===== config.mk =====
export PLATFORM = asap7
export DESIGN_NAME = priority_encoder_seq
export DESIGN_NICKNAME = d
export VERILOG_FILES = /design/src/rtl/priority_encoder_seq.sv
export SDC_FILE = /design/constraint.sdc
export NUM_CORES = 1
export LEC_CHECK = 0
export ABC_AREA = 1
export BUFFER_PORTS_ARGS = -buffer_cell BUFx2_ASAP7_75t_R
export CELL_PAD_IN_SITES_DETAIL_PLACEMENT = 1
export CELL_PAD_IN_SITES_GLOBAL_PLACEMENT = 1
export CORE_MARGIN = 1.5
export CORE_UTILIZATION = 45
export CORNER = TC
export CTS_CLUSTER_DIAMETER = 20
export DETAILED_ROUTE_END_ITERATION = 8
export PLACE_DENSITY = 0.83
export SETUP_SLACK_MARGIN = 15.0
export SLEW_MARGIN = 20
export SYNTH_ARGS = -nofsm -noshare
export SYNTH_HDL_FRONTEND = slang
export SYNTH_SLANG_ARGS = --single-unit

===== constraint.sdc =====
# times in ps, capacitances in fF
create_clock -name clk -period 450 [get_ports clk]
set_input_delay 45 -clock clk [delete_from_list [all_inputs] [get_ports clk]]
set_output_delay 45 -clock clk [all_outputs]
set_load 10 [all_outputs]

===== src/rtl/priority_encoder_seq.sv =====
// priority_encoder_seq: sequential 16-input priority encoder with a request
// pending register and a valid/ack handshake on the granted code.
// Requests are latched into a pending register. In IDLE, the highest
// eligible pending index is loaded into a and v rises. In PRESENT the code
// is held until ack, which clears that pending bit and returns to IDLE.
// A request that arrives for a bit that is already pending, and is not
// being cleared in that cycle, sets the sticky ovf flag.
// Optional feature: define PRIORITY_ENCODER_MASK_EN to add the per-bit
// eligibility mask input m (1 = eligible).
module priority_encoder_seq (
    input  logic        clk,
    input  logic        rst_n,
    input  logic        e,
    input  logic [15:0] d,
    input  logic        ack,
`ifdef PRIORITY_ENCODER_MASK_EN
    input  logic [15:0] m,
`endif
    output logic [3:0]  a,
    output logic        v,
    output logic        ovf
);

    typedef enum logic {
        IDLE    = 1'b0,
        PRESENT = 1'b1
    } state_t;

    state_t      state_q, state_d;
    logic [15:0] pend_q, pend_d;
    logic [3:0]  a_q, a_d;
    logic        ovf_q, ovf_d;

    logic [15:0] eligible;
    logic [15:0] set_vec;
    logic [15:0] clr_vec;
    logic [3:0]  top_idx;
    logic        any_eligible;
    logic        grant_done;

    // Pending bits that may be granted this cycle.
`ifdef PRIORITY_ENCODER_MASK_EN
    assign eligible = pend_q & m;
`else
    assign eligible = pend_q;
`endif

    // Highest set index of the eligible vector.
    always_comb begin
        // NOTE: give every combinational output a default first so no path
        // leaves it unassigned, which would infer a latch.
        top_idx      = 4'd0;
        any_eligible = 1'b0;
        for (int i = 0; i < 16; i++) begin
            if (eligible[i]) begin
                top_idx      = 4'(i);
                any_eligible = 1'b1;
            end
        end
    end

    // An acknowledged grant completes only while a code is being presented.
    assign grant_done = (state_q == PRESENT) && ack;
    assign set_vec    = e ? d : 16'h0000;
    assign clr_vec    = grant_done ? (16'h0001 << a_q) : 16'h0000;

    // State register.
    always_ff @(posedge clk) begin
        // NOTE: reset is sampled on the clock edge, so it lives inside the
        // clocked branch rather than in the sensitivity list.
        if (!rst_n) begin
            state_q <= IDLE;
        end else begin
            // NOTE: non-blocking assignment so every register updates from
            // the values that existed before the edge.
            state_q <= state_d;
        end
    end

    // Next-state logic: grant when something is eligible, release on ack.
    always_comb begin
        state_d = state_q;
        unique case (state_q)
            IDLE:    if (any_eligible) state_d = PRESENT;
            PRESENT: if (ack)          state_d = IDLE;
            default: state_d = IDLE;
        endcase
    end

    // Output logic: v is the state itself, so it is glitch-free and registered.
    always_comb begin
        v   = (state_q == PRESENT);
        a   = a_q;
        ovf = ovf_q;
    end

    // Datapath next values: pending set/clear, code load, overflow detect.
    always_comb begin
        // Set wins over the clear of the bit being acknowledged.
        pend_d = (pend_q & ~clr_vec) | set_vec;
        a_d    = a_q;
        if (state_q == IDLE && any_eligible) begin
            a_d = top_idx;
        end
        ovf_d = ovf_q | (|(set_vec & pend_q & ~clr_vec));
    end

    // Datapath registers.
    always_ff @(posedge clk) begin
        if (!rst_n) begin
            pend_q <= 16'h0000;
            a_q    <= 4'h0;
            ovf_q  <= 1'b0;
        end else begin
            pend_q <= pend_d;
            a_q    <= a_d;
            ovf_q  <= ovf_d;
        end
    end

endmodule


===== asap7_excerpts/config.mk =====
# From asap7/config.mk (excerpt)
# The design's config.mk overrides what is set with ?=.
export DONT_USE_CELLS          = *x1p*_ASAP7* *xp*_ASAP7*
export DONT_USE_CELLS          += SDF* ICG*
export IO_PLACER_H             ?= M4
export IO_PLACER_V             ?= M5
export MIN_ROUTING_LAYER       ?= M2
export MIN_CLK_ROUTING_LAYER   ?= M4
export MAX_ROUTING_LAYER       ?= M7

===== asap7_excerpts/tech.lef =====
# From asap7/lef/asap7_tech_1x_201209.lef (excerpt)
LAYER M1
  TYPE ROUTING ;
  DIRECTION VERTICAL ;
  PITCH 0.036 ;
  WIDTH 0.018 ;
END M1
LAYER M2
  TYPE ROUTING ;
  DIRECTION HORIZONTAL ;
  WIDTH 0.018 ;
  PITCH 0.045 0.036 ;
END M2
LAYER M3
  TYPE ROUTING ;
  DIRECTION VERTICAL ;
  PITCH 0.036 ;
  WIDTH 0.018 ;
END M3
LAYER M4
  TYPE ROUTING ;
  DIRECTION HORIZONTAL ;
  PITCH 0.048 ;
  WIDTH 0.024 ;
END M4
LAYER M5
  TYPE ROUTING ;
  DIRECTION VERTICAL ;
  PITCH 0.048 ;
  WIDTH 0.024 ;
END M5
LAYER M6
  TYPE ROUTING ;
  DIRECTION HORIZONTAL ;
  PITCH 0.064 ;
  WIDTH 0.032 ;
END M6
LAYER M7
  TYPE ROUTING ;
  DIRECTION VERTICAL ;
  PITCH 0.064 ;
  WIDTH 0.032 ;
  TYPE ROUTING ;
  DIRECTION VERTICAL ;
END M7
# From asap7/lef/asap7sc7p5t_28_R_1x_220121a.lef (excerpt)
SITE asap7sc7p5t
  CLASS CORE ;
  SIZE 0.054 BY 0.270 ;
END asap7sc7p5t

===== asap7_excerpts/setRC.tcl =====
# From asap7/setRC.tcl (excerpt)
# Resistance in kohm and capacitance in fF, per um of wire. Final timing uses extracted values instead.
set_layer_rc -layer M2 -resistance 4.62311E-02 -capacitance 1.84542E-01
set_layer_rc -layer M3 -resistance 3.63251E-02 -capacitance 1.53955E-01
set_layer_rc -layer M4 -resistance 2.03083E-02 -capacitance 1.89434E-01
set_layer_rc -layer M5 -resistance 1.93005E-02 -capacitance 1.71593E-01
set_layer_rc -layer M6 -resistance 1.18619E-02 -capacitance 1.76146E-01
set_layer_rc -layer M7 -resistance 1.25311E-02 -capacitance 1.47030E-01
set_wire_rc -signal -resistance 3.23151E-02 -capacitance 1.73323E-01
set_wire_rc -clock -resistance 5.13971E-02 -capacitance 1.44549E-01

===== asap7_excerpts/cells.lib =====
/* An excerpt, not the whole library; the values are those that the flow read. Cells: for some kinds
   of gate, the type with the most total area after synthesis. Some cells of the worst setup path
   after layout are included. Some of that path's arcs have their delay table, with only the index
   points near the path's slews and loads. The other tables are samples, cut to their first index
   points. Units and nominal conditions, the same in each file, are given once. Other cells,
   attributes and tables are omitted. */
/* asap7/lib/NLDM/asap7sc7p5t_AO_RVT_TT_nldm_211120.lib.gz */
library (asap7sc7p5t_AO_RVT_TT_nldm_211120) {
  delay_model : table_lookup;
  capacitive_load_unit (1,ff);
  leakage_power_unit : "1pW";
  time_unit : "1ps";
  voltage_unit : "1V";
  input_threshold_pct_fall : 50;
  input_threshold_pct_rise : 50;
  nom_temperature : 25;
  nom_voltage : 0.7;
  output_threshold_pct_fall : 50;
  output_threshold_pct_rise : 50;
  slew_lower_threshold_pct_fall : 10;
  slew_lower_threshold_pct_rise : 10;
  slew_upper_threshold_pct_fall : 90;
  slew_upper_threshold_pct_rise : 90;
  operating_conditions (PVT_0P7V_25C) {
    process : 1;
    temperature : 25;
    voltage : 0.7;
  }
  lu_table_template (delay_template_7x7_x1) {
    variable_1 : input_net_transition;
    variable_2 : total_output_net_capacitance;
  }
  power_lut_template (power_template_7x7_x1) {
    variable_1 : input_transition_time;
    variable_2 : total_output_net_capacitance;
  }
  cell (AOI21x1_ASAP7_75t_R) {
    area : 0.11664;
    leakage_power () {
      value : 126.959;
    }
    pin (Y) {
      direction : output;
      function : "(!A1 * !B) + (!A2 * !B)";
      timing () {
        related_pin : "A2";
        timing_sense : negative_unate;
        timing_type : combinational;
        cell_rise (delay_template_7x7_x1) {
          index_1 ("5, 10, 20, 40");
          index_2 ("1.44, 2.88");
          values ( \
            "13.0825, 18.6841", \
            "14.4887, 20.0967", \
            "17.1697, 22.8172", \
            "21.3561, 27.8388" \
          );
        }
      }
      internal_power () {
        related_pin : "B";
        when : "(!A1 * !A2)";
        rise_power (power_template_7x7_x1) {
          index_1 ("5, 10, 20");
          index_2 ("0.36, 0.72, 1.44");
          values ( \
            "0.253657, 0.257604, 0.26242", \
            "0.247912, 0.252821, 0.257262", \
            "0.24765, 0.247589, 0.24913" \
          );
        }
      }
    }
    pin (A1) {
      direction : input;
      capacitance : 1.11252;
    }
    pin (A2) {
      direction : input;
      capacitance : 0.963289;
    }
    pin (B) {
      direction : input;
      capacitance : 1.13437;
    }
  }
}
/* asap7/lib/NLDM/asap7sc7p5t_INVBUF_RVT_TT_nldm_220122.lib.gz */
library (asap7sc7p5t_INVBUF_RVT_TT_nldm_211120) {
  lu_table_template (delay_template_7x7_x1) {
    variable_1 : input_net_transition;
    variable_2 : total_output_net_capacitance;
  }
  cell (INVx1_ASAP7_75t_R) {
    area : 0.04374;
    pin (Y) {
      direction : output;
      function : "!A";
      timing () {
        related_pin : "A";
        timing_sense : negative_unate;
        timing_type : combinational;
        cell_fall (delay_template_7x7_x1) {
          index_1 ("10, 20, 40, 80");
          index_2 ("0.72, 1.44, 2.88");
          values ( \
            "7.71302, 10.1596, 14.8368", \
            "10.1061, 13.3743, 18.4017", \
            "13.269, 17.8226, 24.5832", \
            "17.3575, 23.7179, 33.1966" \
          );
        }
      }
    }
    pin (A) {
      direction : input;
      capacitance : 0.619928;
    }
  }
}
/* asap7/lib/NLDM/asap7sc7p5t_OA_RVT_TT_nldm_211120.lib.gz */
library (asap7sc7p5t_OA_RVT_TT_nldm_211120) {
  cell (OAI21x1_ASAP7_75t_R) {
    area : 0.11664;
    leakage_power () {
      value : 140.085;
    }
    pin (Y) {
      direction : output;
      function : "(!A1 * !A2) + (!B)";
    }
    pin (A1) {
      direction : input;
      capacitance : 1.1124;
    }
    pin (A2) {
      direction : input;
      capacitance : 0.952497;
    }
    pin (B) {
      direction : input;
      capacitance : 1.25069;
    }
  }
}
/* asap7/lib/NLDM/asap7sc7p5t_SEQ_RVT_TT_nldm_220123.lib */
library (asap7sc7p5t_SEQ_RVT_TT_nldm_220123) {
  lu_table_template (delay_template_7x7) {
    variable_1 : input_net_transition;
    variable_2 : total_output_net_capacitance;
  }
  power_lut_template (passive_power_template_7x1) {
    variable_1 : input_transition_time;
  }
  cell (DFFHQNx1_ASAP7_75t_R) {
    area : 0.2916;
    leakage_power () {
      value : 229.737;
    }
    pin (QN) {
      direction : output;
      function : "IQN";
      timing () {
        related_pin : "CLK";
        timing_sense : non_unate;
        timing_type : rising_edge;
        cell_rise (delay_template_7x7) {
          index_1 ("40, 80");
          index_2 ("2.88, 5.76, 11.52");
          values ( \
            "70.0953, 83.3979, 107.046", \
            "77.5282, 90.8352, 114.478" \
          );
        }
      }
    }
    pin (CLK) {
      direction : input;
      capacitance : 0.474736;
      internal_power () {
        when : "(!D * !QN)";
        fall_power (passive_power_template_7x1) {
          index_1 ("5, 10");
          values ( \
            "0.573837, 0.570405" \
          );
        }
      }
    }
    pin (D) {
      direction : input;
      capacitance : 0.558822;
    }
    ff (IQN,IQNN) {
      clocked_on : "CLK";
      next_state : "!D";
    }
  }
}
/* asap7/lib/NLDM/asap7sc7p5t_SIMPLE_RVT_TT_nldm_211120.lib.gz */
library (asap7sc7p5t_SIMPLE_RVT_TT_nldm_211120) {
  lu_table_template (delay_template_7x7_x1) {
    variable_1 : input_net_transition;
    variable_2 : total_output_net_capacitance;
  }
  cell (NAND2x1_ASAP7_75t_R) {
    area : 0.08748;
    leakage_power () {
      value : 91.2355;
    }
    pin (Y) {
      direction : output;
      function : "(!A) + (!B)";
      timing () {
        related_pin : "B";
        timing_sense : negative_unate;
        timing_type : combinational;
        cell_fall (delay_template_7x7_x1) {
          index_1 ("20, 40, 80");
          index_2 ("0.72, 1.44");
          values ( \
            "10.2158, 13.1088", \
            "12.9037, 16.8992", \
            "15.9811, 21.3879" \
          );
        }
      }
    }
    pin (A) {
      direction : input;
      capacitance : 0.990183;
    }
    pin (B) {
      direction : input;
      capacitance : 0.990331;
    }
  }
  cell (NOR2x1_ASAP7_75t_R) {
    area : 0.08748;
    pin (Y) {
      direction : output;
      function : "(!A * !B)";
      timing () {
        related_pin : "A";
        timing_sense : negative_unate;
        timing_type : combinational;
        cell_fall (delay_template_7x7_x1) {
          index_1 ("20, 40, 80, 160");
          index_2 ("0.72, 1.44, 2.88");
          values ( \
            "13.661, 16.4268, 21.2972", \
            "18.1092, 21.9899, 28.065", \
            "24.4864, 29.4085, 37.7984", \
            "33.0952, 39.8485, 51.2644" \
          );
        }
      }
    }
    pin (A) {
      direction : input;
      capacitance : 1.00136;
    }
    pin (B) {
      direction : input;
      capacitance : 1.01718;
    }
  }
}

* Use of the excerpt's cells after synthesis
** Cells by type
- DFFHQNx1 :: count 22, area of all instances 6.415 um2
- AOI21x1 :: count 21, area of all instances 2.449 um2
- OAI21x1 :: count 19, area of all instances 2.216 um2
- NAND2x1 :: count 25, area of all instances 2.187 um2
- NOR2x1 :: count 22, area of all instances 1.925 um2
- INVx1 :: count 24, area of all instances 1.050 um2
- types not in the excerpt (19) :: count 50, area of all instances 5.351 um2
- total :: count 183, area of all instances 21.593 um2

* Cell delays on the worst setup path of the routed design
Extracted parasitics: loads include the wires, and delays are computed at the effective capacitance, not at the whole load.
** Launch
- Kind :: flip-flop to flip-flop
- Clock arrival at the launching flip-flop :: 49.5 ps
** Arcs
- DFFHQNx1 :: arc CLK -> QN, edge in and out rise -> rise, wire delay to the input 0.0 ps, input transition 41.5 ps, load capacitance 8.40 fF, arc delay 93.8 ps
- NOR2x1 :: arc A -> Y, edge in and out rise -> fall, wire delay to the input 1.5 ps, input transition 86.3 ps, load capacitance 2.14 fF, arc delay 34.4 ps
- NAND2x1 :: arc B -> Y, edge in and out fall -> rise, wire delay to the input 0.1 ps, input transition 36.2 ps, load capacitance 2.46 fF, arc delay 26.3 ps
- INVx1 :: arc A -> Y, edge in and out rise -> fall, wire delay to the input 0.1 ps, input transition 31.1 ps, load capacitance 1.20 fF, arc delay 14.5 ps
- AOI21x1 :: arc A2 -> Y, edge in and out fall -> rise, wire delay to the input 0.1 ps, input transition 15.8 ps, load capacitance 1.75 fF, arc delay 17.2 ps
- NAND2x1 :: arc B -> Y, edge in and out rise -> fall, wire delay to the input 0.1 ps, input transition 27.8 ps, load capacitance 1.27 fF, arc delay 13.8 ps
- NAND3x1 :: arc C -> Y, edge in and out fall -> rise, wire delay to the input 0.1 ps, input transition 15.8 ps, load capacitance 2.03 fF, arc delay 23.5 ps
- NOR2x1 :: arc A -> Y, edge in and out rise -> fall, wire delay to the input 0.4 ps, input transition 30.6 ps, load capacitance 1.35 fF, arc delay 18.9 ps
- AOI21x1 :: arc A1 -> Y, edge in and out fall -> rise, wire delay to the input 0.1 ps, input transition 19.1 ps, load capacitance 0.62 fF, arc delay 12.5 ps
** End of the path
- Arrival :: 307.0 ps
- Required time :: 487.6 ps
- Slack :: 180.6 ps

==> metrics.md <==
| Metric | Value |
|---|---|
| Crit. Startpoint | `a[0]` |
| Syn Area/Cell | `0.118 um2` |
| Clock slew at reported path FFs | `42 ps` |
| Global-route wire length before repair | `730 um` |
| Overall power | `0.152 mW` |
| XOR/XNOR share of the synthesized area | `0%` |
| Unrepaired setup endpoints after global routing | `false` |
| Core Region | `46.7 um2` |
| #FFs+latches synth | `22` |
| Hold_buf cts | `0` |
| Post_cts resized | `0` |
| Netlist cell types | `25` |
| CTS Buffer Depth | `2` |
| Outcome | `complete, no violations` |
| Share of cells above drive strength 1 | `26.3%` |
| Worst min path class | `in -> reg` |
| Worst slew pin tran | `183 ps` |
| Final WL | `444 um` |
| Clock skew | `4.90 ps` |
| Worst Path Buf+Inv | `1` |
| Final setup fails | `0` |
| Cell family with most CP delay | `simple AND/OR/NAND/NOR gates` |
| Via density | `6.05` |
| Critical path, cell by cell | `NOR2x1, NAND2x1, INVx1, AOI21x1, NAND2x1, NAND3x1, NOR2x1, AOI21x1` |
| Post-Syn Nets | `203` |
| Number of CTS-inserted buffers | `3` |
| Crit share post-route | `59.9%` |
| Placed wire-length estimate | `387 um` |
| Largest cells by area after synthesis | `DFFHQNx1 (30%), AOI21x1 (11%), OAI21x1 (10%)` |
| Leakage | `18.0 nW` |
| Slew headroom | `42.8%` |
| Slowest cell on the critical path | `DFFHQNx1` |
| Peak VDD IR | `1.08 mV` |
| Vias in the first global route | `1575` |
| Mapped cell area | `21.6 um2` |
| Commonest cells post-synth | `NAND2x1 (25), INVx1 (24), DFFHQNx1 (22), NOR2x1 (22), AOI21x1 (21)` |
| N_diodes | `0` |
| Hold path start | `d[1]` |
| Pwr dens | `6180 nW/um2` |
| Sequential area share after synthesis | `29.7%` |
| Fin. Hold Viols | `0` |
| CP Data Arrival Time | `307 ps` |
| Worst Setup End Kind | `flip-flop` |
| # port buffers | `25` |
| Startpoint types | `flip-flop` |
| Starting Density | `46.3%` |
| M4 WL | `29 um` |
| Die width | `9.93 um` |
| Critical Path Fanout Max | `6` |
| Final net count | `226` |
| CP required | `488 ps` |
| Layout Utilization | `52.6%` |
| Area share of fa/ha/maj cells after synthesis | `0%` |
| Synth warn | `1` |
| Compound-Gate Fraction of Synth Area | `26.6%` |
| Combinational family with the most area after synthesis | `simple AND/OR/NAND/NOR gates` |
| Worst skew pair latency | `50 ps` |
| Sink Count | `22` |
| Largest area contributor in the netlist | `DFFHQNx1` |
| Fmax | `3710 MHz` |
| Number of fill cells in the layout | `357` |
| Fraction of the mapped netlist area in simple logic gates | `33.8%` |
| Post-CTS Setup Bufs | `0` |
| CTS tree | `done` |
| Synth top area share | `29.7%` |
| Overflow after GRT | `0` |
| DRC viols | `0` |
| Initial DRC Count | `17` |
| Worst path max stage delay | `94 ps` |
| Top-count cell post-synth | `NAND2x1` |
| Min Tclk post-route | `269 ps` |
| Site Rows | `25` |
| Gr usage total | `5.74%` |
| Largest net degree at the start of global routing | `17` |
| R2R Path Start | `a[0]` |
| DRT M2 WL | `166 um` |
| Mapped Cells | `183` |
| Setup tns final | `0 ps` |
| Drt pass-1 iters | `2` |
| Die area | `98.5 um2` |
| Top FF cell, synth | `DFFHQNx1` |
| WS Path Type | `reg -> reg` |
| Vias | `1542` |
| Die Height | `9.93 um` |
| Wire length on M3 | `228 um` |
| Area grow syn2layout | `13.7%` |
| Fin. max-slew vios | `0` |
| H-Tree Depth | `1` |
| MaxCap Viol Count | `0` |
| Fraction of registers with async set/reset | `0%` |
| Final ANT Viol Nets | `0` |
| I/O pin cnt | `26` |
| Wire per inst | `1.74 um` |
| Gpl congestion | `0.510` |
| Clk root buf | `BUFx2` |
==> cell families (layout without fill, tap and decap cells) <==
kind of cell / count (synthesis) / after routing
AOI/OAI and AO/OA: 50 / 50
and+or+nand+nor: 75 / 75
DFF: 22 / 22
buffers and inverters: 36 / 58
==> worst min-delay path, stage by stage <==
cell and delay [ps]:
BUFx2 15, NAND2x1 13, AOI21x1 11
==> routing by layer <==
layer  vias up  share of wire (%)  GRT usage, %
M1         626                  -             -
M7           -                  0             0
M6           0                  0             0
M4          16                6.5          1.77
M3          63                 51          12.6
M5           0                4.1          1.87
M2         837                 37          11.3
==> per-stage QoR <==
step                      hold WS (ps)  setup WS [ps]  instances  instance area (um2)
after floorplan                   57.0            197        183                 21.6
after global placement            63.1            196        251                 24.2
after detailed placement          65.7            188        251                 24.2
after CTS                         15.3            181        255                 24.6
after global routing              13.9            172        255                 24.6
final                             15.0            181        255                 24.6
==> where the power goes <==
| group | total (mW) | leakage, nW | switching (mW) | internal [mW] |
|---|---|---|---|---|
| registers | 0.0706 | 5.00 | 0.00762 | 0.0629 |
| logic | 0.0515 | 12.6 | 0.0326 | 0.0189 |
| clock network | 0.0297 | 0.341 | 0.0188 | 0.0110 |
==> area by class of cell <==
cell class / count / area [um2] / share of cell area, %
timing repair buffer: 25 / 1.82 / 7.42
multi-input combinational: 125 / 13.0 / 53.1
tap: 50 / 1.46 / 5.94
clock buffer: 4 / 0.335 / 1.37
sequential: 22 / 6.42 / 26.1
inverter: 29 / 1.49 / 6.06
==> state kept, by name, summed over array words and instances, names as in the netlist <==
name / flops
a: 4
v: 1
eligible: 16
ovf: 1
==> worst paths after layout <==
check	cells after the start	to	slack, ps
worst max register to register	8	ovf	181
worst max-delay path	8	ovf	181
worst min-delay path	3	eligible[1]	15
worst min register to register	2	a[0]	64
==> cell usage in the layout, fill, tap and decap left out <==
master | Yosys | final
AND4x1 | 3 | 3
AOI211x1 | 1 | 1
BUFx4f | 1 | 1
INVx2 | 1 | 1
OR3x1 | 3 | 3
INVx4 | 2 | 2
DFFHQNx1 | 22 | 22
AND2x2 | 10 | 10
NAND3x2 | 1 | 1
OAI21x1 | 19 | 19
AND3x1 | 4 | 4
INVx5 | 2 | 2
NAND2x2 | 1 | 1
AO21x1 | 2 | 2
NOR2x2 | 1 | 1
NAND2x1 | 25 | 25
BUFx2 | 3 | 28
INVx1 | 24 | 24
NOR2x1 | 22 | 22
NAND3x1 | 5 | 5
AOI21x1 | 21 | 21
OA211x2 | 1 | 1
OA21x2 | 6 | 6
No activity file was read; power rests on OpenSTA's default activity.
